This run uses the ASAP7 PDK with modified .lib files. The gates' delay, capacitance and power values were changed, so the results differ from those of the original ASAP7. The other PDK files (.lef, .gds, wire RC) are unchanged.

**src/rtl/rep_link_pkg.sv**
```systemverilog
// Shared types and defaults for the triple-repetition serial link.
// Used by both the transmit encoder and the majority-voter receiver.
package rep_link_pkg;

  localparam int REP_COUNT  = 3;
  localparam int REP_DATA_W = 8;

  typedef enum logic {
    IDLE = 1'b0,
    SEND = 1'b1
  } rep_state_e;

  function automatic int cnt_w(input int n);
    return (n > 1) ? $clog2(n) : 1;
  endfunction

endpackage

```
**src/rtl/rep3_tx_encoder.sv**
```systemverilog
// Repetition-code transmitter: serialises a word LSB first,
// holding each bit for REP cycles for far-end majority voting.
module rep3_tx_encoder
  import rep_link_pkg::*;
#(
  parameter int DATA_W = REP_DATA_W,
  parameter int REP    = REP_COUNT
) (
  input  logic              clk,
  input  logic              rst,
  input  logic [DATA_W-1:0] in_data,
  input  logic              in_valid,
  output logic              in_ready,
  output logic              tx_bit,
  output logic              tx_valid,
  output logic              tx_first,
  output logic              busy
);

  localparam int RCW = cnt_w(REP);
  localparam int BCW = cnt_w(DATA_W);

  localparam logic [RCW-1:0] REP_LAST = RCW'(REP - 1);
  localparam logic [BCW-1:0] BIT_LAST = BCW'(DATA_W - 1);

  if (REP < 3 || (REP % 2) == 0) begin : g_bad_rep
    $error("rep3_tx_encoder: REP must be odd and >= 3");
  end

  if (DATA_W < 1) begin : g_bad_w
    $error("rep3_tx_encoder: DATA_W must be >= 1");
  end

  rep_state_e        state_q, state_d;
  logic [RCW-1:0]    rep_cnt_q, rep_cnt_d;
  logic [BCW-1:0]    bit_cnt_q, bit_cnt_d;
  logic [DATA_W-1:0] shreg_q, shreg_d;
  logic [DATA_W-1:0] shifted;
  logic              tx_bit_q, tx_bit_d;
  logic              tx_valid_q, tx_valid_d;
  logic              tx_first_q, tx_first_d;
  logic              busy_q, busy_d;
  logic              rep_last;
  logic              bit_last;
  logic              frame_last;
  logic              accept;

  assign rep_last   = (rep_cnt_q == REP_LAST);
  assign bit_last   = (bit_cnt_q == BIT_LAST);
  assign frame_last = (state_q == SEND) && rep_last && bit_last;
  assign shifted    = shreg_q >> 1;

  assign in_ready = !rst && ((state_q == IDLE) || frame_last);
  assign accept   = in_valid && in_ready;

  // shreg_q[0] is always the bit currently on the wire
  always_comb begin
    state_d    = state_q;
    rep_cnt_d  = rep_cnt_q;
    bit_cnt_d  = bit_cnt_q;
    shreg_d    = shreg_q;
    tx_bit_d   = 1'b0;
    tx_valid_d = 1'b0;
    tx_first_d = 1'b0;
    busy_d     = 1'b0;
    if (accept) begin
      state_d    = SEND;
      rep_cnt_d  = '0;
      bit_cnt_d  = '0;
      shreg_d    = in_data;
      tx_bit_d   = in_data[0];
      tx_valid_d = 1'b1;
      tx_first_d = 1'b1;
      busy_d     = 1'b1;
    end else begin
      unique case (state_q)
        IDLE: begin
          state_d = IDLE;
        end
        SEND: begin
          if (frame_last) begin
            state_d   = IDLE;
            rep_cnt_d = '0;
            bit_cnt_d = '0;
            shreg_d   = '0;
          end else if (rep_last) begin
            rep_cnt_d  = '0;
            bit_cnt_d  = bit_cnt_q + BCW'(1);
            shreg_d    = shifted;
            tx_bit_d   = shifted[0];
            tx_valid_d = 1'b1;
            busy_d     = 1'b1;
          end else begin
            rep_cnt_d  = rep_cnt_q + RCW'(1);
            tx_bit_d   = shreg_q[0];
            tx_valid_d = 1'b1;
            busy_d     = 1'b1;
          end
        end
        default: begin
          state_d = IDLE;
        end
      endcase
    end
  end

  always_ff @(posedge clk) begin
    if (rst) begin
      state_q    <= IDLE;
      rep_cnt_q  <= '0;
      bit_cnt_q  <= '0;
      shreg_q    <= '0;
      tx_bit_q   <= 1'b0;
      tx_valid_q <= 1'b0;
      tx_first_q <= 1'b0;
      busy_q     <= 1'b0;
    end else begin
      state_q    <= state_d;
      rep_cnt_q  <= rep_cnt_d;
      bit_cnt_q  <= bit_cnt_d;
      shreg_q    <= shreg_d;
      tx_bit_q   <= tx_bit_d;
      tx_valid_q <= tx_valid_d;
      tx_first_q <= tx_first_d;
      busy_q     <= busy_d;
    end
  end

  assign tx_bit   = tx_bit_q;
  assign tx_valid = tx_valid_q;
  assign tx_first = tx_first_q;
  assign busy     = busy_q;

endmodule
```
**config.mk**
```make
export PLATFORM = asap7
export DESIGN_NAME = rep3_tx_encoder
export DESIGN_NICKNAME = d
export VERILOG_FILES = /design/src/rtl/rep_link_pkg.sv /design/src/rtl/rep3_tx_encoder.sv
export SDC_FILE = /design/constraint.sdc
export NUM_CORES = 1
export LEC_CHECK = 0
export BC_NLDM_LIB_FILES = /design/modified/asap7sc7p5t_AO_RVT_FF_nldm_211120.lib /design/modified/asap7sc7p5t_INVBUF_RVT_FF_nldm_220122.lib /design/modified/asap7sc7p5t_OA_RVT_FF_nldm_211120.lib /design/modified/asap7sc7p5t_SIMPLE_RVT_FF_nldm_211120.lib /design/modified/asap7sc7p5t_SEQ_RVT_FF_nldm_220123.lib
export BUFFER_PORTS_ARGS = -buffer_cell BUFx2_ASAP7_75t_R
export CAP_MARGIN = 20
export CORE_MARGIN = 1
export CORE_UTILIZATION = 44
export CORNER = BC
export DETAILED_ROUTE_END_ITERATION = 6
export GPL_ROUTABILITY_DRIVEN = 0
export GPL_TIMING_DRIVEN = 1
export PLACE_DENSITY = 0.72
export SLEW_MARGIN = 20
export SYNTH_ARGS = -nofsm -noshare
export SYNTH_HDL_FRONTEND = slang
export SYNTH_SLANG_ARGS = --single-unit
```
**constraint.sdc**
```tcl
# times in ps, capacitances in fF
create_clock -name clk -period 745 [get_ports clk]
set_input_delay 37.25 -clock clk [delete_from_list [all_inputs] [get_ports clk]]
set_output_delay 37.25 -clock clk [all_outputs]
set_load 10 [all_outputs]
```
**asap7_excerpts/config.mk**
```make
# From asap7/config.mk (excerpt)
# The design's config.mk overrides what is set with ?=.
export DONT_USE_CELLS          = *x1p*_ASAP7* *xp*_ASAP7*
export DONT_USE_CELLS          += SDF* ICG*
export PLACE_DENSITY ?= 0.60
export MIN_ROUTING_LAYER       ?= M2
export MIN_CLK_ROUTING_LAYER   ?= M4
export MAX_ROUTING_LAYER       ?= M7
```
**asap7_excerpts/tech.lef**
```lef
# From asap7/lef/asap7_tech_1x_201209.lef (excerpt)
LAYER M2
  TYPE ROUTING ;
  DIRECTION HORIZONTAL ;
  WIDTH 0.018 ;
  PITCH 0.045 0.036 ;
END M2
LAYER M3
  TYPE ROUTING ;
  DIRECTION VERTICAL ;
  PITCH 0.036 ;
  WIDTH 0.018 ;
END M3
LAYER M4
  TYPE ROUTING ;
  DIRECTION HORIZONTAL ;
  PITCH 0.048 ;
  WIDTH 0.024 ;
END M4
LAYER M5
  TYPE ROUTING ;
  DIRECTION VERTICAL ;
  PITCH 0.048 ;
  WIDTH 0.024 ;
END M5
LAYER M6
  TYPE ROUTING ;
  DIRECTION HORIZONTAL ;
  PITCH 0.064 ;
  WIDTH 0.032 ;
END M6
LAYER M7
  TYPE ROUTING ;
  DIRECTION VERTICAL ;
  PITCH 0.064 ;
  WIDTH 0.032 ;
  TYPE ROUTING ;
  DIRECTION VERTICAL ;
END M7
# From asap7/lef/asap7sc7p5t_28_R_1x_220121a.lef (excerpt)
SITE asap7sc7p5t
  CLASS CORE ;
  SIZE 0.054 BY 0.270 ;
END asap7sc7p5t
```
**asap7_excerpts/setRC.tcl**
```tcl
# From asap7/setRC.tcl (excerpt)
# kohm/um and fF/um, for estimates until the routed wires are extracted.
set_layer_rc -layer M2 -resistance 4.62311E-02 -capacitance 1.84542E-01
set_layer_rc -layer M3 -resistance 3.63251E-02 -capacitance 1.53955E-01
set_layer_rc -layer M4 -resistance 2.03083E-02 -capacitance 1.89434E-01
set_layer_rc -layer M5 -resistance 1.93005E-02 -capacitance 1.71593E-01
set_layer_rc -layer M6 -resistance 1.18619E-02 -capacitance 1.76146E-01
set_layer_rc -layer M7 -resistance 1.25311E-02 -capacitance 1.47030E-01
set_wire_rc -signal -resistance 3.23151E-02 -capacitance 1.73323E-01
set_wire_rc -clock -resistance 5.13971E-02 -capacitance 1.44549E-01
```
**asap7_excerpts/modified/cells.lib**
```liberty
/* modified .lib (not the original values) */
/* Excerpt of the modified library that the flow read. It holds, for a selection of cell families,
   the type with the most total area after synthesis of run 1. It also covers part of the worst
   setup path after layout of run 1. Delay tables are given for some arcs of that path, cut to the
   rows and columns near its slews and loads. The other tables are samples, cut to their first index
   points. All files have the units and conditions of the first. Other cells, attributes and tables
   are omitted. */
/* /design/modified/asap7sc7p5t_AO_RVT_FF_nldm_211120.lib (modified) */
library (asap7sc7p5t_AO_RVT_FF_nldm_211120) {
  delay_model : table_lookup;
  capacitive_load_unit (1,ff);
  leakage_power_unit : "1pW";
  time_unit : "1ps";
  voltage_unit : "1V";
  nom_voltage : 0.77;
  lu_table_template (delay_template_7x7_x1) {
    variable_1 : input_net_transition;
    variable_2 : total_output_net_capacitance;
  }
  cell (AO31x2_ASAP7_75t_R) {
    area : 0.23328;
    pin (Y) {
      direction : output;
      function : "(A1 * A2 * A3) + (B)";
      timing () {
        related_pin : "A3";
        timing_sense : positive_unate;
        timing_type : combinational;
        cell_fall (delay_template_7x7_x1) {
          index_1 ("40, 80, 160");
          index_2 ("2.88, 5.76, 11.52");
          values ( \
            "38.2373, 44.3855, 55.6483", \
            "46.0637, 52.4662, 63.8158", \
            "58.1892, 64.8497, 76.3801" \
          );
        }
      }
    }
    pin (A1) {
      direction : input;
      capacitance : 1.27371;
    }
    pin (A2) {
      direction : input;
      capacitance : 1.1924;
    }
    pin (A3) {
      direction : input;
      capacitance : 1.18203;
    }
    pin (B) {
      direction : input;
      capacitance : 1.02585;
    }
  }
  cell (AOI21x1_ASAP7_75t_R) {
    area : 0.11664;
    leakage_power () {
      value : 70.2896;
    }
    pin (Y) {
      direction : output;
      function : "(!A1 * !B) + (!A2 * !B)";
    }
    pin (A1) {
      direction : input;
      capacitance : 1.27698;
    }
    pin (A2) {
      direction : input;
      capacitance : 1.12246;
    }
    pin (B) {
      direction : input;
      capacitance : 1.27887;
    }
  }
}
/* /design/modified/asap7sc7p5t_INVBUF_RVT_FF_nldm_220122.lib (modified) */
library (asap7sc7p5t_INVBUF_RVT_FF_nldm_211120) {
  lu_table_template (delay_template_7x7_x1) {
    variable_1 : input_net_transition;
    variable_2 : total_output_net_capacitance;
  }
  cell (BUFx2_ASAP7_75t_R) {
    area : 0.0729;
    pin (Y) {
      direction : output;
      function : "A";
      timing () {
        related_pin : "A";
        timing_sense : positive_unate;
        timing_type : combinational;
        cell_fall (delay_template_7x7_x1) {
          index_1 ("10, 20");
          index_2 ("5.76, 11.52");
          values ( \
            "31.9676, 42.5162", \
            "36.7358, 47.2203" \
          );
        }
      }
    }
    pin (A) {
      direction : input;
      capacitance : 0.530879;
    }
  }
  cell (BUFx3_ASAP7_75t_R) {
    area : 0.08748;
    leakage_power () {
      value : 54.7953;
    }
    pin (Y) {
      direction : output;
      function : "A";
    }
    pin (A) {
      direction : input;
      capacitance : 0.638032;
    }
  }
  cell (INVx1_ASAP7_75t_R) {
    area : 0.04374;
    leakage_power () {
      value : 14.025;
    }
    pin (Y) {
      direction : output;
      function : "!A";
      timing () {
        related_pin : "A";
        timing_sense : negative_unate;
        timing_type : combinational;
        cell_rise (delay_template_7x7_x1) {
          index_1 ("5, 10");
          index_2 ("0.72, 1.44, 2.88");
          values ( \
            "5.25102, 7.24765, 11.1574", \
            "6.74533, 8.94786, 12.84" \
          );
        }
      }
    }
    pin (A) {
      direction : input;
      capacitance : 0.752088;
    }
  }
}
/* /design/modified/asap7sc7p5t_OA_RVT_FF_nldm_211120.lib (modified) */
library (asap7sc7p5t_OA_RVT_FF_nldm_211120) {
  lu_table_template (delay_template_7x7_x1) {
    variable_1 : input_net_transition;
    variable_2 : total_output_net_capacitance;
  }
  power_lut_template (power_template_7x7_x1) {
    variable_1 : input_transition_time;
    variable_2 : total_output_net_capacitance;
  }
  cell (OA33x2_ASAP7_75t_R) {
    area : 0.1458;
    leakage_power () {
      value : 90.7388;
    }
    pin (Y) {
      direction : output;
      function : "(A1 * B1) + (A1 * B2) + (A1 * B3) + (A2 * B1) + (A2 * B2) + (A2 * B3) + (A3 * B1) + (A3 * B2) + (A3 * B3)";
      timing () {
        related_pin : "A1";
        timing_sense : positive_unate;
        timing_type : combinational;
        cell_rise (delay_template_7x7_x1) {
          index_1 ("5, 10");
          index_2 ("1.44, 2.88, 5.76");
          values ( \
            "32.6862, 37.0757, 44.4716", \
            "34.3969, 38.7852, 46.1984" \
          );
        }
      }
      internal_power () {
        related_pin : "B3";
        when : "(!A1 * !A2 * A3 * !B1 * !B2)";
        rise_power (power_template_7x7_x1) {
          index_1 ("5, 10");
          index_2 ("1.44, 2.88, 5.76");
          values ( \
            "0.322313, 0.334335, 0.350762", \
            "0.315099, 0.326666, 0.342629" \
          );
        }
      }
    }
    pin (A1) {
      direction : input;
      capacitance : 0.485966;
    }
    pin (A2) {
      direction : input;
      capacitance : 0.461502;
    }
    pin (A3) {
      direction : input;
      capacitance : 0.515375;
    }
    pin (B1) {
      direction : input;
      capacitance : 0.514783;
    }
    pin (B2) {
      direction : input;
      capacitance : 0.498466;
    }
    pin (B3) {
      direction : input;
      capacitance : 0.545063;
    }
  }
}
/* /design/modified/asap7sc7p5t_SIMPLE_RVT_FF_nldm_211120.lib (modified) */
library (asap7sc7p5t_SIMPLE_RVT_FF_nldm_250407) {
  lu_table_template (delay_template_7x7) {
    variable_1 : input_net_transition;
    variable_2 : total_output_net_capacitance;
  }
  power_lut_template (power_template_7x7) {
    variable_1 : input_transition_time;
    variable_2 : total_output_net_capacitance;
  }
  cell (AND2x2_ASAP7_75t_R) {
    area : 0.08748;
    pin (Y) {
      direction : output;
      function : "(A * B)";
      timing () {
        related_pin : "B";
        timing_sense : positive_unate;
        timing_type : combinational;
        cell_fall (delay_template_7x7) {
          index_1 ("20, 40");
          index_2 ("1.44, 2.88, 5.76");
          values ( \
            "29.8437, 33.3863, 39.4931", \
            "37.4916, 41.2583, 47.5192" \
          );
        }
      }
    }
    pin (A) {
      direction : input;
      capacitance : 0.508974;
    }
    pin (B) {
      direction : input;
      capacitance : 0.51931;
    }
  }
  cell (AND3x1_ASAP7_75t_R) {
    area : 0.08748;
    cell_leakage_power : 44.4928;
    leakage_power () {
      value : 44.4928;
    }
    pin (Y) {
      direction : output;
      function : "(A * B * C)";
    }
    pin (A) {
      direction : input;
      capacitance : 0.58799;
    }
    pin (B) {
      direction : input;
      capacitance : 0.551202;
    }
    pin (C) {
      direction : input;
      capacitance : 0.580875;
    }
  }
  cell (NAND2x1_ASAP7_75t_R) {
    area : 0.08748;
    cell_leakage_power : 31.3998;
    leakage_power () {
      value : 31.3998;
    }
    pin (Y) {
      direction : output;
      function : "(!A) + (!B)";
      timing () {
        related_pin : "A";
        timing_sense : negative_unate;
        timing_type : combinational;
        cell_rise (delay_template_7x7) {
          index_1 ("5, 10, 20");
          index_2 ("0.72, 1.44");
          values ( \
            "7.83249, 9.85477", \
            "9.48792, 11.5223", \
            "12.4172, 14.8378" \
          );
        }
      }
    }
    pin (A) {
      direction : input;
      capacitance : 0.884764;
    }
    pin (B) {
      direction : input;
      capacitance : 0.886051;
    }
  }
  cell (NOR3x1_ASAP7_75t_R) {
    area : 0.16038;
    cell_leakage_power : 31.0315;
    leakage_power () {
      value : 31.0315;
    }
    pin (Y) {
      direction : output;
      function : "(!A * !B * !C)";
      timing () {
        related_pin : "A";
        timing_sense : negative_unate;
        timing_type : combinational;
        cell_fall (delay_template_7x7) {
          index_1 ("20, 40, 80");
          index_2 ("2.88, 5.76, 11.52");
          values ( \
            "28.075, 39.8079, 62.7103", \
            "35.7663, 50.0646, 73.4866", \
            "46.0449, 64.8213, 93.8993" \
          );
        }
      }
    }
    pin (A) {
      direction : input;
      capacitance : 1.27735;
    }
    pin (B) {
      direction : input;
      capacitance : 1.24288;
    }
    pin (C) {
      direction : input;
      capacitance : 1.20791;
    }
  }
  cell (OR3x4_ASAP7_75t_R) {
    area : 0.13122;
    cell_leakage_power : 113.157;
    leakage_power () {
      value : 113.157;
    }
    pin (Y) {
      direction : output;
      function : "(A) + (B) + (C)";
      timing () {
        related_pin : "A";
        timing_sense : positive_unate;
        timing_type : combinational;
        cell_rise (delay_template_7x7) {
          index_1 ("5, 10, 20");
          index_2 ("2.88, 5.76");
          values ( \
            "22.4497, 26.1574", \
            "24.8219, 28.5263", \
            "29.3152, 32.9993" \
          );
        }
      }
      internal_power () {
        related_pin : "C";
        rise_power (power_template_7x7) {
          index_1 ("5, 10");
          index_2 ("2.88, 5.76");
          values ( \
            "1.34645, 1.38634", \
            "1.34226, 1.38023" \
          );
        }
      }
    }
    pin (A) {
      direction : input;
      capacitance : 0.582458;
    }
    pin (B) {
      direction : input;
      capacitance : 0.545846;
    }
    pin (C) {
      direction : input;
      capacitance : 0.571624;
    }
  }
  cell (XNOR2x2_ASAP7_75t_R) {
    area : 0.16038;
    cell_leakage_power : 135.841;
    leakage_power () {
      value : 135.841;
    }
    pin (Y) {
      direction : output;
      function : "(A * B) + (!A * !B)";
      timing () {
        related_pin : "A";
        timing_sense : non_unate;
        timing_type : combinational;
        cell_rise (delay_template_7x7) {
          index_1 ("5, 10, 20");
          index_2 ("1.44, 2.88");
          values ( \
            "21.3574, 23.6928", \
            "22.5474, 24.8884", \
            "24.6303, 26.9683" \
          );
        }
      }
    }
    pin (A) {
      direction : input;
      capacitance : 0.909082;
    }
    pin (B) {
      direction : input;
      capacitance : 0.852046;
    }
  }
}
/* /design/modified/asap7sc7p5t_SEQ_RVT_FF_nldm_220123.lib (modified) */
library (asap7sc7p5t_SEQ_RVT_FF_nldm_220123) {
  lu_table_template (delay_template_7x7) {
    variable_1 : input_net_transition;
    variable_2 : total_output_net_capacitance;
  }
  power_lut_template (passive_power_template_7x1) {
    variable_1 : input_transition_time;
  }
  cell (DFFHQNx1_ASAP7_75t_R) {
    area : 0.2916;
    leakage_power () {
      value : 91.9258;
    }
    pin (QN) {
      direction : output;
      function : "IQN";
      timing () {
        related_pin : "CLK";
        timing_sense : non_unate;
        timing_type : rising_edge;
        cell_rise (delay_template_7x7) {
          index_1 ("20, 40, 80");
          index_2 ("2.88, 5.76");
          values ( \
            "70.4728, 84.2411", \
            "76.0749, 89.8415", \
            "83.3603, 97.1291" \
          );
        }
      }
    }
    pin (CLK) {
      direction : input;
      capacitance : 0.448929;
      internal_power () {
        when : "(!D * !QN)";
        fall_power (passive_power_template_7x1) {
          index_1 ("5, 10");
          values ( \
            "0.605849, 0.600958" \
          );
        }
      }
    }
    pin (D) {
      direction : input;
      capacitance : 0.534361;
    }
    ff (IQN,IQNN) {
      clocked_on : "CLK";
      next_state : "!D";
    }
  }
}
```
# results with the modified .lib
# ---- Word level (Yosys, flattened, before mapping)
# Cells that the tools add are included.
dict set report op_classes {
  add_sub_neg 2
  n_eq_ne 2
  n_mux 18
  bitwise_logic 1
  n_reduce_logical 12
}
# op count
set op_table {}
lappend op_table {{2-to-1 mux 8 bit} 4}
lappend op_table {{2-to-1 mux 1 bit} 9}
lappend op_table {{2-to-1 mux 3 bit} 2}
lappend op_table {{logical AND 1 bit} 4}
lappend op_table {{2-to-1 mux 2 bit} 2}
lappend op_table {{AND reduction 2 bit} 2}
lappend op_table {{nonzero test 2 bit} 2}
lappend op_table {{adder 3 x 1 -> 3 bit, second input constant} 1}
lappend op_table {{equality test 3 bit, second input constant} 1}
lappend op_table {{nonzero test 3 bit} 1}
lappend op_table {{adder 2 x 1 -> 2 bit, second input constant} 1}
lappend op_table {{equality test 2 bit, second input constant} 1}
lappend op_table {{case mux 1 bit (2 select lines)} 1}
lappend op_table {{OR reduction 2 bit} 1}
lappend op_table {{logical NOT 1 bit} 1}
lappend op_table {{logical OR 1 bit} 1}
lappend op_table {{inverter 1 bit} 1}
dict set report word_totals {
  ff_bits 17
  output_inout_bits 5
  wordCells 42
}

# ---- Depth between registers and ports, before layout
# Gate-level depths: netlist of run 1.
dict set report depth {
  ltp_word 8
  ltp_mapped 7
  depth_no_buf 4
}

# ---- Worst setup path before layout of run 1
# No wires, ideal clock.
dict set report synth_path {
  path_type {reg2reg}
  start {register state_q}
  end {register bit_cnt_q[2]}
  t_arrival_ps 294.4
  required_time_ps 733.0
  path_slack_ps 438.6
  stages_incl_launch_ff 6
  path_cell_list {DFFHQNx1 INVx1 OA31x2 OA21x2 OA211x2 BUFx3}
}
dict set report synth_between {
  elab_chain_len 6
  elab_cells_between_ends 10
}
# item line
set synth_lines {}
lappend synth_lines {{from (decl)} rep3_tx_encoder.sv:34} ;# rep_state_e state_q, state_d;
lappend synth_lines {{from (signal assigned)} rep3_tx_encoder.sv:118} ;# state_q <= state_d;
lappend synth_lines {{logical AND 1 bit (2 in a row)} rep3_tx_encoder.sv:50} ;# assign frame_last = (state_q == SEND) && rep_last && bit_last;
lappend synth_lines {{logical OR 1 bit} rep3_tx_encoder.sv:53} ;# assign in_ready = !rst && ((state_q == IDLE) || frame_last);
lappend synth_lines {{logical AND 1 bit} rep3_tx_encoder.sv:53}
lappend synth_lines {{logical AND 1 bit} rep3_tx_encoder.sv:54} ;# assign accept = in_valid && in_ready;
lappend synth_lines {{OR reduction 2 bit (no line)} n/a}
lappend synth_lines {{to (signal assigned)} rep3_tx_encoder.sv:120} ;# bit_cnt_q <= bit_cnt_d;
lappend synth_lines {{to (decl)} rep3_tx_encoder.sv:36} ;# logic [BCW-1:0] bit_cnt_q, bit_cnt_d;
# Parallel ways exist; a longest one is shown, timed or not.
# A chain may end at the register's enable or synchronous reset.

# ---- Worst setup path after layout of run 1
dict set report layout_path {
  start {register bit_cnt_q[0]}
  end {output port in_ready}
}
dict set report layout_between {
  elab_chain_len 4
}
# item line
set layout_lines {}
lappend layout_lines {{equality test 3 bit} rep3_tx_encoder.sv:49} ;# assign bit_last = (bit_cnt_q == BIT_LAST);
lappend layout_lines {{logical AND 1 bit} rep3_tx_encoder.sv:50}
lappend layout_lines {{logical OR 1 bit} rep3_tx_encoder.sv:53}
lappend layout_lines {{logical AND 1 bit} rep3_tx_encoder.sv:53}
lappend layout_lines {{to (decl)} rep3_tx_encoder.sv:13} ;# output logic in_ready,
# No other way between the ends.

# ---- Cells and area after synthesis of run 1, for the excerpt's cell types
# lib_cell count area_um2
set synth_cell_usage {}
lappend synth_cell_usage {DFFHQNx1 16 4.666}
lappend synth_cell_usage {OR3x4 6 0.787}
lappend synth_cell_usage {OA33x2 5 0.729}
lappend synth_cell_usage {AND3x1 8 0.700}
lappend synth_cell_usage {INVx1 14 0.612}
lappend synth_cell_usage {AOI21x1 5 0.583}
lappend synth_cell_usage {AND2x2 5 0.437}
lappend synth_cell_usage {NAND2x1 4 0.350}
lappend synth_cell_usage {BUFx3 3 0.262}
lappend synth_cell_usage {AO31x2 1 0.233}
lappend synth_cell_usage {BUFx2 3 0.219}
lappend synth_cell_usage {NOR3x1 1 0.160}
lappend synth_cell_usage {XNOR2x2 1 0.160}
lappend synth_cell_usage {{types not in the excerpt (13)} 29 3.164}
lappend synth_cell_usage {{all cells} 101 13.064}

# ---- Slew, load and delay along the final worst setup path of run 1
# With extracted wires. A load is pins plus wire; the timer also models wire resistance, so a delay can differ from the table's value at that load.
dict set report layout_path_start {
  path_type {reg2out}
  launch_clock_arrival_ps 47.8
}
# lib_cell arc edge_in_out input_wire_delay_ps input_transition_ps load_cap_fF cell_delay_ps
set layout_path_arcs {}
lappend layout_path_arcs {DFFHQNx1 {CLK to QN} {rise to rise} 0.0 26.2 4.62 80.4}
lappend layout_path_arcs {NOR3x1 {A to Y} {rise to fall} 0.2 55.7 5.34 52.8}
lappend layout_path_arcs {AO31x2 {A3 to Y} {fall to fall} 1.3 68.6 3.19 44.4}
lappend layout_path_arcs {AND2x2 {B to Y} {fall to fall} 0.3 20.3 0.67 28.1}
lappend layout_path_arcs {BUFx2 {A to Y} {fall to fall} 0.1 10.6 10.11 39.6}
dict set report layout_capture {
  t_arrival_ps 296.1
  required_time_ps 707.8
  path_slack_ps 411.6
}

# results with the modified .lib
==> results.txt, run 1 <==
The run finished with clean final reports. Dividing the detail-routed via count by the number of cells gives 5.99. The worst IR drop on VDD came out at 2.18 mV. The fraction of registers with async set/reset is 0%. Setup repair after global routing left no endpoint under its margin. The placement row count came out at 19. The terminus of the critical flop-to-flop path is bit_cnt_q[2].

The initial core utilization is 47.2%. The total clock sinks is 16. Derived from the worst setup path, the maximum achievable clock frequency is 3000 MHz. The number of remaining DRC errors is 0. The cell count of the worst hold path is 2.

16 I/O pins were placed. The endpoint type of the worst setup path is an output port. At the worst endpoint, the arrival time is a little under 300 ps.

CTS placed an instance of BUFx2_ASAP7_75t_R at the clock tree root. The count of pins over their slew limit is 0. The height of the die came out at roughly 7.4 um. The worst setup path is launched from a flop. The final clock period utilization by the worst path is between 40% and 50%. The final number of setup-violating endpoints is 0. The share of the synthesized area in the top cell type is 35.7%. The share of the Yosys chip area taken by registers is 35.7%.

The share of power burned in registers is 49.9%. The switching fraction of total power is 27.8%. The worst hold path belongs to the class in -> reg. The largest single stage delay on the critical path is 80 ps. The most used flip-flop cell after synthesis is DFFHQNx1_ASAP7_75t_R.

The final layout net count came out at roughly 130. By startpoint and endpoint, the worst setup path is classified as reg -> out. Cells with a size suffix above 1 make up about 47% of the layout. The overall via count from detail_route is 898. The endpoint of the worst hold-timing path is shreg_q[6].

After layout, the minimum clock period comes to ~330 ps. The total of warnings raised by yosys came out at 1. TritonCTS built the clock tree. In this run the number of H-tree levels came out at 1.

The largest total area in the synthesized netlist belongs to DFFHQNx1_ASAP7_75t_R. The number of buffers inserted during clock tree synthesis came out at 3. The maximum fanout along the worst path is 7.

The launch point of the critical path is bit_cnt_q[0]. The HPWL after detailed placement is 164 um. The number of buffers on the longest clock path is 2. The synthesized netlist cell count is 101.

For this design, the CTS-stage hold fixing added 0 buffers. The count of nets left with antenna violations after detail routing came out at 0. The data required time of the worst path came out at 708 ps.

The power share of the clock group is 26.4%. The hold violation count in the final report came out at 0. Prior to clock tree synthesis, the placed netlist has a worst setup slack of 445 ps. The worst hold slack is around 8.1 ps. The library cell with the highest instance count after synthesis is DFFHQNx1_ASAP7_75t_R.

The total power came out at 59.0 uW. The clock latency on the worst-skew pair came out at 48 ps. The headroom to the max-slew limit came out at a little over two thirds. In the final timing run, aggregate negative setup slack is 0 ps.

The reg2reg setup slack is 451 ps. The fraction of power consumed by combinational cells came out at roughly a quarter. The routed design has 208 um of wire. The routed wire length per instance came out at 1.39 um. The signal on the critical path passes through NOR3x1 > AO31x2 > AND2x2 > BUFx2. The antenna cell count came out at 0. The number of violations of the max-capacitance limit came out at 0. The flop and latch count out of synthesis is 16. For the pin with the worst max-slew slack, the measured transition is roughly 94 ps.

The final worst-path setup slack came out at 412 ps. Entering global routing, the biggest net connects 14 pins. After clock tree synthesis, the clock-pin slew on the worst setup and hold paths is 26 ps. The slowest stage of the critical path belongs to the cell DFFHQNx1_ASAP7_75t_R.

The hold path startpoint is rst. The overall die width came out at between 7 and 8 um. The first-pass GRT wire length is about 360 um. The average instance in the mapped netlist occupies 0.129 um^2. The maximum clock skew at final layout came out at 2.75 ps. The startpoint identified for the worst register-to-register timing path is state_q.

The net count after synthesis came out at about 110. The number of global-route vias before repair is ~850. The utilization after layout is roughly 54%.

Measured in cells, the most critical reg-to-reg path has a length of 4. The net load switching power is 16.4 uW. The detailed router finished its first iteration with 45 violations.

Relative to the synthesized area, the layout overhead comes to 13.7%. The internal power contribution is 42.6 uW. The first-pass detailed-route iteration total is 2. Ranked by total cell area, the synthesized netlist is headed by DFFHQNx1_ASAP7_75t_R, OR3x4_ASAP7_75t_R, OA33x2_ASAP7_75t_R. The count of unique library cells instantiated by Yosys came out at 26. Buffers added to address setup during post-CTS repair amount to 0. The number of instances resized during post-cts repair is 0. Counting instances in the post-synthesis netlist gives the leading cell types as DFFHQNx1_ASAP7_75t_R, INVx1_ASAP7_75t_R, AND3x1_ASAP7_75t_R, OA21x2_ASAP7_75t_R, OR3x4_ASAP7_75t_R. The area of the core is 27.7 um^2.

Summing every instance area after synthesis gives roughly 13 um^2. Broken down by cell family, the worst path's largest delay share belongs to simple AND/OR/NAND/NOR gates. The number of port buffers is 15.

For this run the aggregate overflow at the end of global routing stands at 0. The number of buffer and inverter stages on the critical path is 1. In the global route stage, overall resource usage came out at 5.03%. The leakage power summed over all cells came out at 5.65 nW. The area of the die is 55.5 um^2. The power density over the cells came out at 3970 mW/mm^2.
[layout make-up]
| class | instances | area [um^2] |
|---|---|---|
| Clock buffer | 3 | 0.219 |
| Inverter | 14 | 0.612 |
| Fill cell | 144 | 12.8 |
| Tap cell | 38 | 1.11 |
| Sequential cell | 16 | 4.67 |
| Timing Repair Buffer | 15 | 1.09 |
| Multi-Input combinational cell | 64 | 7.16 |
[per-stage QoR]
step / instances / instance area (um^2)
CTS: 150 / 14.9
global route: 150 / 14.9
floorplan: 101 / 13.1
detailed placement: 147 / 14.6
finish: 150 / 14.9
global placement: 147 / 14.6
[power groups by stage]
stage	registers, mW	clock network, mW	logic (mW)
6_report	0.0294	0.0155	0.0140
5_1_grt	0.0295	0.0170	0.0146
4_1_cts	0.0294	0.0159	0.0141
3_5_place_dp	0.0304	0	0.0141
3_3_place_gp	0.0304	0	0.0140
2_1_floorplan	0.0300	0	0.0125
[kinds of logic after synthesis]
kind of cell,Yosys count,share of synthesized area (%)
AO/OA/AOI/OAI,26,25.6
XOR/XNOR,1,1.23
AND/OR/NAND/NOR,37,28.0
buffers and inverters,21,9.49
flip-flops,16,35.7
[state kept, by name, summed over array words and instances (netlist names)]
register   flops
state_q        1
rep_cnt_q      2
shreg_q        8
tx_bit         1
tx_first       1
bit_cnt_q      3
[worst max-delay path by stage]
stage	end	slack, ps	cells past startpoint
6_report	in_ready	412	4
5_1_grt	in_ready	401	4
3_5_place_dp	bit_cnt_q[2]	445	4
2_1_floorplan	bit_cnt_q[2]	439	5
3_3_place_gp	bit_cnt_q[2]	451	4
4_1_cts	in_ready	411	4
[layout by cell type (no fill, tap or decap), types with 2 or more instances in the layout]
cell                  count
DFFHQNx1_ASAP7_75t_R     16
OAI21x1_ASAP7_75t_R       2
INVx1_ASAP7_75t_R        14
OA21x2_ASAP7_75t_R        6
AND2x2_ASAP7_75t_R        5
BUFx2_ASAP7_75t_R        18
OR3x4_ASAP7_75t_R         6
NAND2x1_ASAP7_75t_R       4
OR3x1_ASAP7_75t_R         3
AOI21x1_ASAP7_75t_R       5
OR5x1_ASAP7_75t_R         2
OA211x2_ASAP7_75t_R       4
OA33x2_ASAP7_75t_R        5
AND3x1_ASAP7_75t_R        8
OR2x2_ASAP7_75t_R         5
[layer usage]
metal,GRT usage [%],wire (um)
M2,10.6,83
M3,9.34,96
M4,2.54,19
M5,2.22,8
M6,0,0
M7,0,0
(Power assumes the default switching activity.)
==> run 2, diff against run 1 <==
clock period = 340 ps   (was 745 ps; I/O delays follow)
# results with the modified .lib
==> run 2 against run 1 <==
Compared with the run above:
- core utilization grew 1.1 points
- sequential share of layout area shrank 0.63 points
- combinational power grew 140%
- critical path depth is the same
- count of clock-buffer cells in the layout is the same
- routed wire length grew 0.96%
- register-to-register slack lost 390 ps
- sequential cell count is the same
- global-route usage shrank 0.28 points
- clock power grew 120%
- sequential power grew 120%
- final cell count grew 2.7%
- critical endpoint unchanged
- largest power group unchanged
==> results.txt, run 2 (same netlist as run 1, synthesis figures left out) <==
The final number of setup-violating endpoints was 0 (unchanged). The number of buffer and inverter stages on the critical path is 1 (unchanged). The final clock period utilization by the worst path came out at between 90% and 100%.

The most common cell after layout, fill and taps aside was BUFx2_ASAP7_75t_R (unchanged). The area of the core is 27.7 um^2 (unchanged). The number of top-level pins came out at 16 (unchanged). The hold path startpoint was in_data[3] (was rst). The total clock sinks came out at 16 (unchanged).

The count of pins over their slew limit is 0 (unchanged). The filler cell count in the final layout came out at 158 (was 144). The total negative slack is 0 ps (unchanged). Commonest cells after routing, fill and taps aside: BUFx2_ASAP7_75t_R, DFFHQNx1_ASAP7_75t_R, INVx1_ASAP7_75t_R (unchanged).

The initial core utilization came to 47.2% (unchanged). The maximum fanout along the worst path is 7 (unchanged). The number of instances in the placed design came to 148 (was 147). The fraction of power consumed by combinational cells came out at 25.1% (was 23.8%). The first-pass GRT wire length was 358 um (was 361 um). The height of the die is 7.45 um (unchanged). The worst path in the final design needs a cycle of 316 ps, including I/O delays and setup. The antenna cell count is 0 (unchanged). The final wirelength is 210 um (was 208 um).

The number of buffers inserted by hold repair at cts came out at 1 (was 0). The number of violations of the max-capacitance limit came out at 0 (unchanged). The number of cells in the finished layout apart from fillers is 154 (was 150). Largest registers: shreg_q (8), bit_cnt_q (3), rep_cnt_q (2) (unchanged). The number of global-route vias before repair came out at 885 (was 848). The fraction of layout instances using a drive strength above 1 was 49.1% (was 47.3%).

The M3 wirelength from detailed routing came out at 104 um (was 96 um). The utilization after layout was 54.7% (was 53.6%). The aggregate global-route resource usage came out at 4.75% (was 5.03%). The timing-limited maximum frequency is around 3200 MHz. The slowest stage cell on the critical path is DFFHQNx1_ASAP7_75t_R (unchanged). The count of nets left with antenna violations after detail routing is 0 (unchanged). The clock tree root buffer cell is BUFx2_ASAP7_75t_R (unchanged). The launch point of the critical path is bit_cnt_q[0] (unchanged). The overall die width is 7.45 um (unchanged). The maximum clock skew at final layout came to 2.60 ps (was 2.75 ps). The launch instance of the worst register-to-register path is bit_cnt_q[0] (was state_q). The data arrival time of the critical path came out at 299 ps (was 296 ps). The power share of the clock group came out at 26.5% (was 26.4%). The M4 wire length is 21 um (was 19 um).

The overall overflow remaining after global route is 0 (unchanged). The number of instances resized during post-cts repair is 0 (unchanged). The number of flip-flops in the largest register is 8 (unchanged). The type of origin of the critical path was a flop (unchanged). Run status: completed (unchanged). The headroom to the max-slew limit came to 74.8% (was 70.7%). The number of buffers inserted during clock tree synthesis is 3 (unchanged). The number of violations reported at the end of detailed-routing iteration 0 came out at 11 (was 45). Setup repair after global routing missed its margin: no (unchanged).

Crit path cell chain: NOR3x1 > AO31x2 > AND2x2 > BUFx2 (unchanged). The power density over the cells is 8660 mW/mm^2 (was 3970 mW/mm^2). The number of buffers on the longest clock path is 2 (unchanged). The data required time of the worst path came out at 323 ps (was 708 ps). The placement row count came out at 19 (unchanged).

The average via count per standard cell came out at 6.11 (was 5.99). The first-pass detailed-route iteration total is 4 (was 2). The final layout net count came to 129 (was 125). The leakage power summed over all cells is 5.74 nW (was 5.65 nW). The number of port buffers is 15 (unchanged). The register with the highest flop count is shreg_q (unchanged). The pin count of the biggest net entering global routing came out at 12 (was 14). The worst setup path category is reg -> out (unchanged). The TritonCTS clock tree is built (unchanged). The register clock-pin slew on the reported worst setup and hold paths came out at 27 ps (was 26 ps). The routed wire length per instance was 1.36 um (was 1.39 um). The HPWL after detailed placement is 164 um (about the same). The area of the die is 55.5 um^2 (unchanged). The worst min-delay path category was in -> reg (unchanged). The net load switching power is 36.8 uW (was 16.4 uW). The number of post-CTS setup repair buffers is 0 (unchanged). The largest stage delay on the critical path came out at 81 ps (was 80 ps). The switching fraction of total power came out at 28.0% (was 27.8%). The level count of the clock H-tree came to 1 (unchanged).

The number of remaining DRC errors came out at 0 (unchanged). The total routed wire length on the M2 layer came out at 75 um (was 83 um). The endpoint type of the worst setup path is an output port (unchanged). The share of power burned in registers came to 48.5% (was 49.9%).

The family of cells with the greatest summed delay on the critical path is simple AND/OR/NAND/NOR gates (unchanged). The worst hold slack came out at 0.987 ps (was 8.05 ps). The synthesis-to-finish area growth was 16.1% (was 13.7%).

The internal power contribution is 94.5 uW (was 42.6 uW). The clock latency on the worst-skew pair is 48 ps (about the same). The overall via count from detail_route came to 941 (was 898). The hold violation count in the final report is 0 (unchanged). The transition time at the pin with the least slew margin came out at 80.6 ps (was 93.7 ps). The worst IR drop on VDD is 3.20 mV (was 2.18 mV).
run 2: cell count changes in the layout (fill, tap and decap cells not counted):
cell,before,now
BUFx2_ASAP7_75t_R,18,21
BUFx3_ASAP7_75t_R,0,1
run 2: final cells by class:
type	count	area [um^2]	share of cell area [%]
Inverter	14	0.612	4.04
Timing Repair Buffer	19	1.40	9.23
Clock buffer	3	0.219	1.44
Sequential cell	16	4.67	30.8
Multi-Input combinational cell	64	7.16	47.2
Tap cell	38	1.11	7.31
run 2: worst paths after layout:
kind | end | slack [ps] | cells past startpoint
setup / recovery | in_ready | 24 | 4
hold / removal | shreg_q[3] | 1 | 4
setup reg to reg | bit_cnt_q[2] | 62 | 4
hold reg to reg | shreg_q[6] | 79 | 2
run 2: worst reg2reg max path, stage delays in order (launching register included):
cell	delay, ps
DFFHQNx1_ASAP7_75t_R	79
OR3x2_ASAP7_75t_R	58
OA31x2_ASAP7_75t_R	48
OA21x2_ASAP7_75t_R	47
OA211x2_ASAP7_75t_R	47
run 2: power groups by stage:
stage	Sequential, mW	Clock, mW	Combinational [mW]
final	0.0636	0.0347	0.0329
after global routing	0.0638	0.0368	0.0340
after CTS	0.0636	0.0347	0.0324
after detailed placement	0.0660	0	0.0321
after global placement	0.0659	0	0.0320
after floorplan	0.0658	0	0.0274
run 2: layer usage:
metal  track usage (%)  part of all wire (%)  vias up
M2                9.70                    36      491
M1                   -                     -      387
M5                2.22                   3.8        0
M3                9.62                    50       51
M7                   0                     0        -
M6                   0                     0        0
M4                1.59                    10       12
run 2: metrics by stage:
step                total power, mW  setup slack, ps  cell area, um^2
floorplan                    0.0932             33.6             13.1
detailed placement           0.0980             53.2             14.7
global placement             0.0979             57.9             14.7
finish                        0.131             23.7             15.2
global route                  0.135             15.5             15.2
CTS                           0.131             24.9             15.0
==> run 3, diff against run 2 <==
BUFFER_PORTS_ARGS = not set   (was -buffer_cell BUFx2_ASAP7_75t_R)
DONT_BUFFER_PORTS = 1   (was not set)
PLACE_DENSITY = 0.67   (was 0.72)
# results with the modified .lib
==> run 3 against run 2 <==
Compared with the run above:
- final cell count grew 1.9%
- global-route usage up 0.76 points
- clock skew increased by 1.0 ps
- worst setup slack improved by 16 ps
- routed wire length rose by 11%
- count of clock-buffer cells in the layout up 1
- first-iteration DRC count grew to 3.4 times the previous value
- worst hold slack improved by 5.2 ps
- maximum frequency up 5.5%
- clock power up 54%
- largest cell class unchanged
==> results.txt, run 3 (same netlist as run 1, synthesis figures left out) <==
The overall overflow remaining after global route is 0 (unchanged). The number of top-level pins is 16 (unchanged). The clock tree root buffer cell is BUFx2_ASAP7_75t_R (unchanged).

The most common cell after layout, fill and taps aside is BUFx2_ASAP7_75t_R (unchanged). The timing-limited maximum frequency is 3330 MHz (was 3160 MHz). The overall via count from detail_route is 949 (was 941). The leakage power summed over all cells came out at 5.88 nW (was 5.74 nW). The average via count per standard cell was 6.04 (was 6.11). The placement row count is 19 (unchanged).

The cell count of the worst hold path is 3 (was 4). The number of cells in the finished layout apart from fillers is 157 (was 154). The number of flip-flops in the largest register came out at 8 (unchanged). The M3 wirelength from detailed routing is 116 um (was 104 um). The first-pass detailed-route iteration total came to 3 (was 4). The number of global-route vias before repair is 993 (was 885). The number of violations reported at the end of detailed-routing iteration 0 came to 37 (was 11). The height of the die came out at 7.45 um (unchanged). The worst min-delay path category was in -> reg (unchanged). The number of post-CTS setup repair buffers is 0 (unchanged). The total negative slack came to 0 ps (unchanged). The total clock sinks came to 16 (unchanged). Setup repair after global routing missed its margin: no (unchanged). The post-place instance area is 13.7 um^2 (was 14.7 um^2). The data required time of the worst path is 379 ps (was 323 ps). The type of origin of the critical path is a flop (unchanged). The count of pins over their slew limit was 0 (unchanged).

The number of violations of the max-capacitance limit is 0 (unchanged). The number of buffers on the longest clock path is 2 (unchanged). The TritonCTS clock tree is built (unchanged). The maximum fanout along the worst path is 10 (was 7). The number of instances in the placed design is 134 (was 148). The final wirelength came out at 234 um (was 210 um). The area of the core came out at 27.7 um^2 (unchanged). Largest registers: shreg_q (8), bit_cnt_q (3), rep_cnt_q (2) (unchanged). The first-pass GRT wire length came out at 401 um (was 358 um).

The final number of setup-violating endpoints came out at 0 (unchanged). The worst IR drop on VDD came out at 5.69 mV (was 3.20 mV). The register area is 4.67 um^2 (unchanged). The aggregate global-route resource usage is 5.51% (was 4.75%). The number of cells on the worst reg-to-reg path came out at 5 (was 4). The headroom to the max-slew limit is 75.5% (was 74.8%). The area of the die is 55.5 um^2 (unchanged). The worst hold slack came out at 6.21 ps (was 0.987 ps). The worst setup timing slack at the placement stage came out at 51.5 ps (was 53.2 ps).

The maximum clock skew at final layout was 3.60 ps (was 2.60 ps). The initial core utilization is 47.2% (unchanged). The filler cell count in the final layout is 163 (was 158).

The number of buffers inserted by hold repair at cts was 19 (was 1). The count of nets left with antenna violations after detail routing came out at 0 (unchanged). The M4 wire length is 17 um (was 21 um). The data arrival time of the critical path came out at 339 ps (was 299 ps).

The post-route cell area is 15.5 um^2 (was 15.2 um^2). The antenna cell count is 0 (unchanged). The transition time at the pin with the least slew margin came out at 78.4 ps (was 80.6 ps). The register clock-pin slew on the reported worst setup and hold paths came to 30 ps (was 27 ps). The total routed wire length on the M2 layer came out at 87 um (was 75 um). The endpoint type of the worst setup path is a flop (was output port). The worst setup path category is reg -> reg (was reg -> out). The routed wire length per instance is 1.49 um (was 1.36 um). The number of port buffers was 0 (was 15).

The number of remaining DRC errors is 0 (unchanged). The HPWL after detailed placement came out at 168 um (was 164 um). The overall die width is 7.45 um (unchanged).

The fraction of layout instances using a drive strength above 1 came to 50.4% (was 49.1%). The final clock period utilization by the worst path came out at 88.2% (was 93.0%). Run status: completed (unchanged). The clock latency on the worst-skew pair came out at 49 ps (was 48 ps). The level count of the clock H-tree is 1 (unchanged). Commonest cells after routing, fill and taps aside: BUFx2_ASAP7_75t_R, DFFHQNx1_ASAP7_75t_R, INVx1_ASAP7_75t_R (unchanged). The hold violation count in the final report came out at 0 (unchanged). The register with the highest flop count is shreg_q (unchanged). The number of buffers inserted during clock tree synthesis is 3 (unchanged). The power density over the cells came out at 9700 mW/mm^2 (was 8660 mW/mm^2). The pin count of the biggest net entering global routing is 12 (unchanged). The total area of multi-input combinational cells is 7.16 um^2 (unchanged). The synthesis-to-finish area growth is 18.6% (was 16.1%). The number of instances resized during post-cts repair is 0 (unchanged). The final worst-path setup slack was 40.1 ps (was 23.7 ps). The final critical delay including setup and external delays is 300 ps (was 316 ps). The final layout net count is 131 (was 129).
==> run 3: layer usage <==
metal  global-route usage, %  up-vias  part of all wire (%)
M4                      1.88       14                   7.3
M7                         0        -                     0
M5                      3.03        0                   5.1
M6                         0        0                     0
M3                      11.3       41                    50
M1                         -      392                     -
M2                      10.7      502                    37
==> run 3: worst paths after layout <==
kind / slack, ps / start / endpoint
setup / recovery: 40 / bit_cnt_q[0] / shreg_q[6]
hold reg to reg: 89 / bit_cnt_q[1] / bit_cnt_q[1]
setup reg to reg: 40 / bit_cnt_q[0] / shreg_q[6]
hold / removal: 6 / rst / shreg_q[1]
==> run 3: power breakdown <==
group	switching (mW)	leakage (nW)	internal [mW]	total (mW)
Sequential	0.00221	1.59	0.0615	0.0637
Combinational	0.0153	4.17	0.0177	0.0331
Clock	0.0207	0.119	0.0328	0.0535
Total	0.0382	5.88	0.112	0.150
==> run 3: layout make-up <==
class	instances	share of cell area (%)
sequential	16	30.1
clock buffer	4	2.54
timing repair buffer	21	10.1
inverter	14	3.95
tap	38	7.15
multi-input combinational	64	46.2
==> run 3: worst max-delay path, cell delays in order (launching register included) <==
cell and delay, ps:
DFFHQNx1_ASAP7_75t_R 80, OR3x2_ASAP7_75t_R 58, OA31x2_ASAP7_75t_R 49, OR3x4_ASAP7_75t_R 60, AOI21x1_ASAP7_75t_R 16, BUFx2_ASAP7_75t_R 26
==> run 3: per-stage QoR <==
stage	util, %	power, mW
floorplan	-	0.0932
global placement	49.5	0.0924
finish	55.9	0.150
detailed placement	49.5	0.0926
CTS	55.9	0.151
global route	55.9	0.154
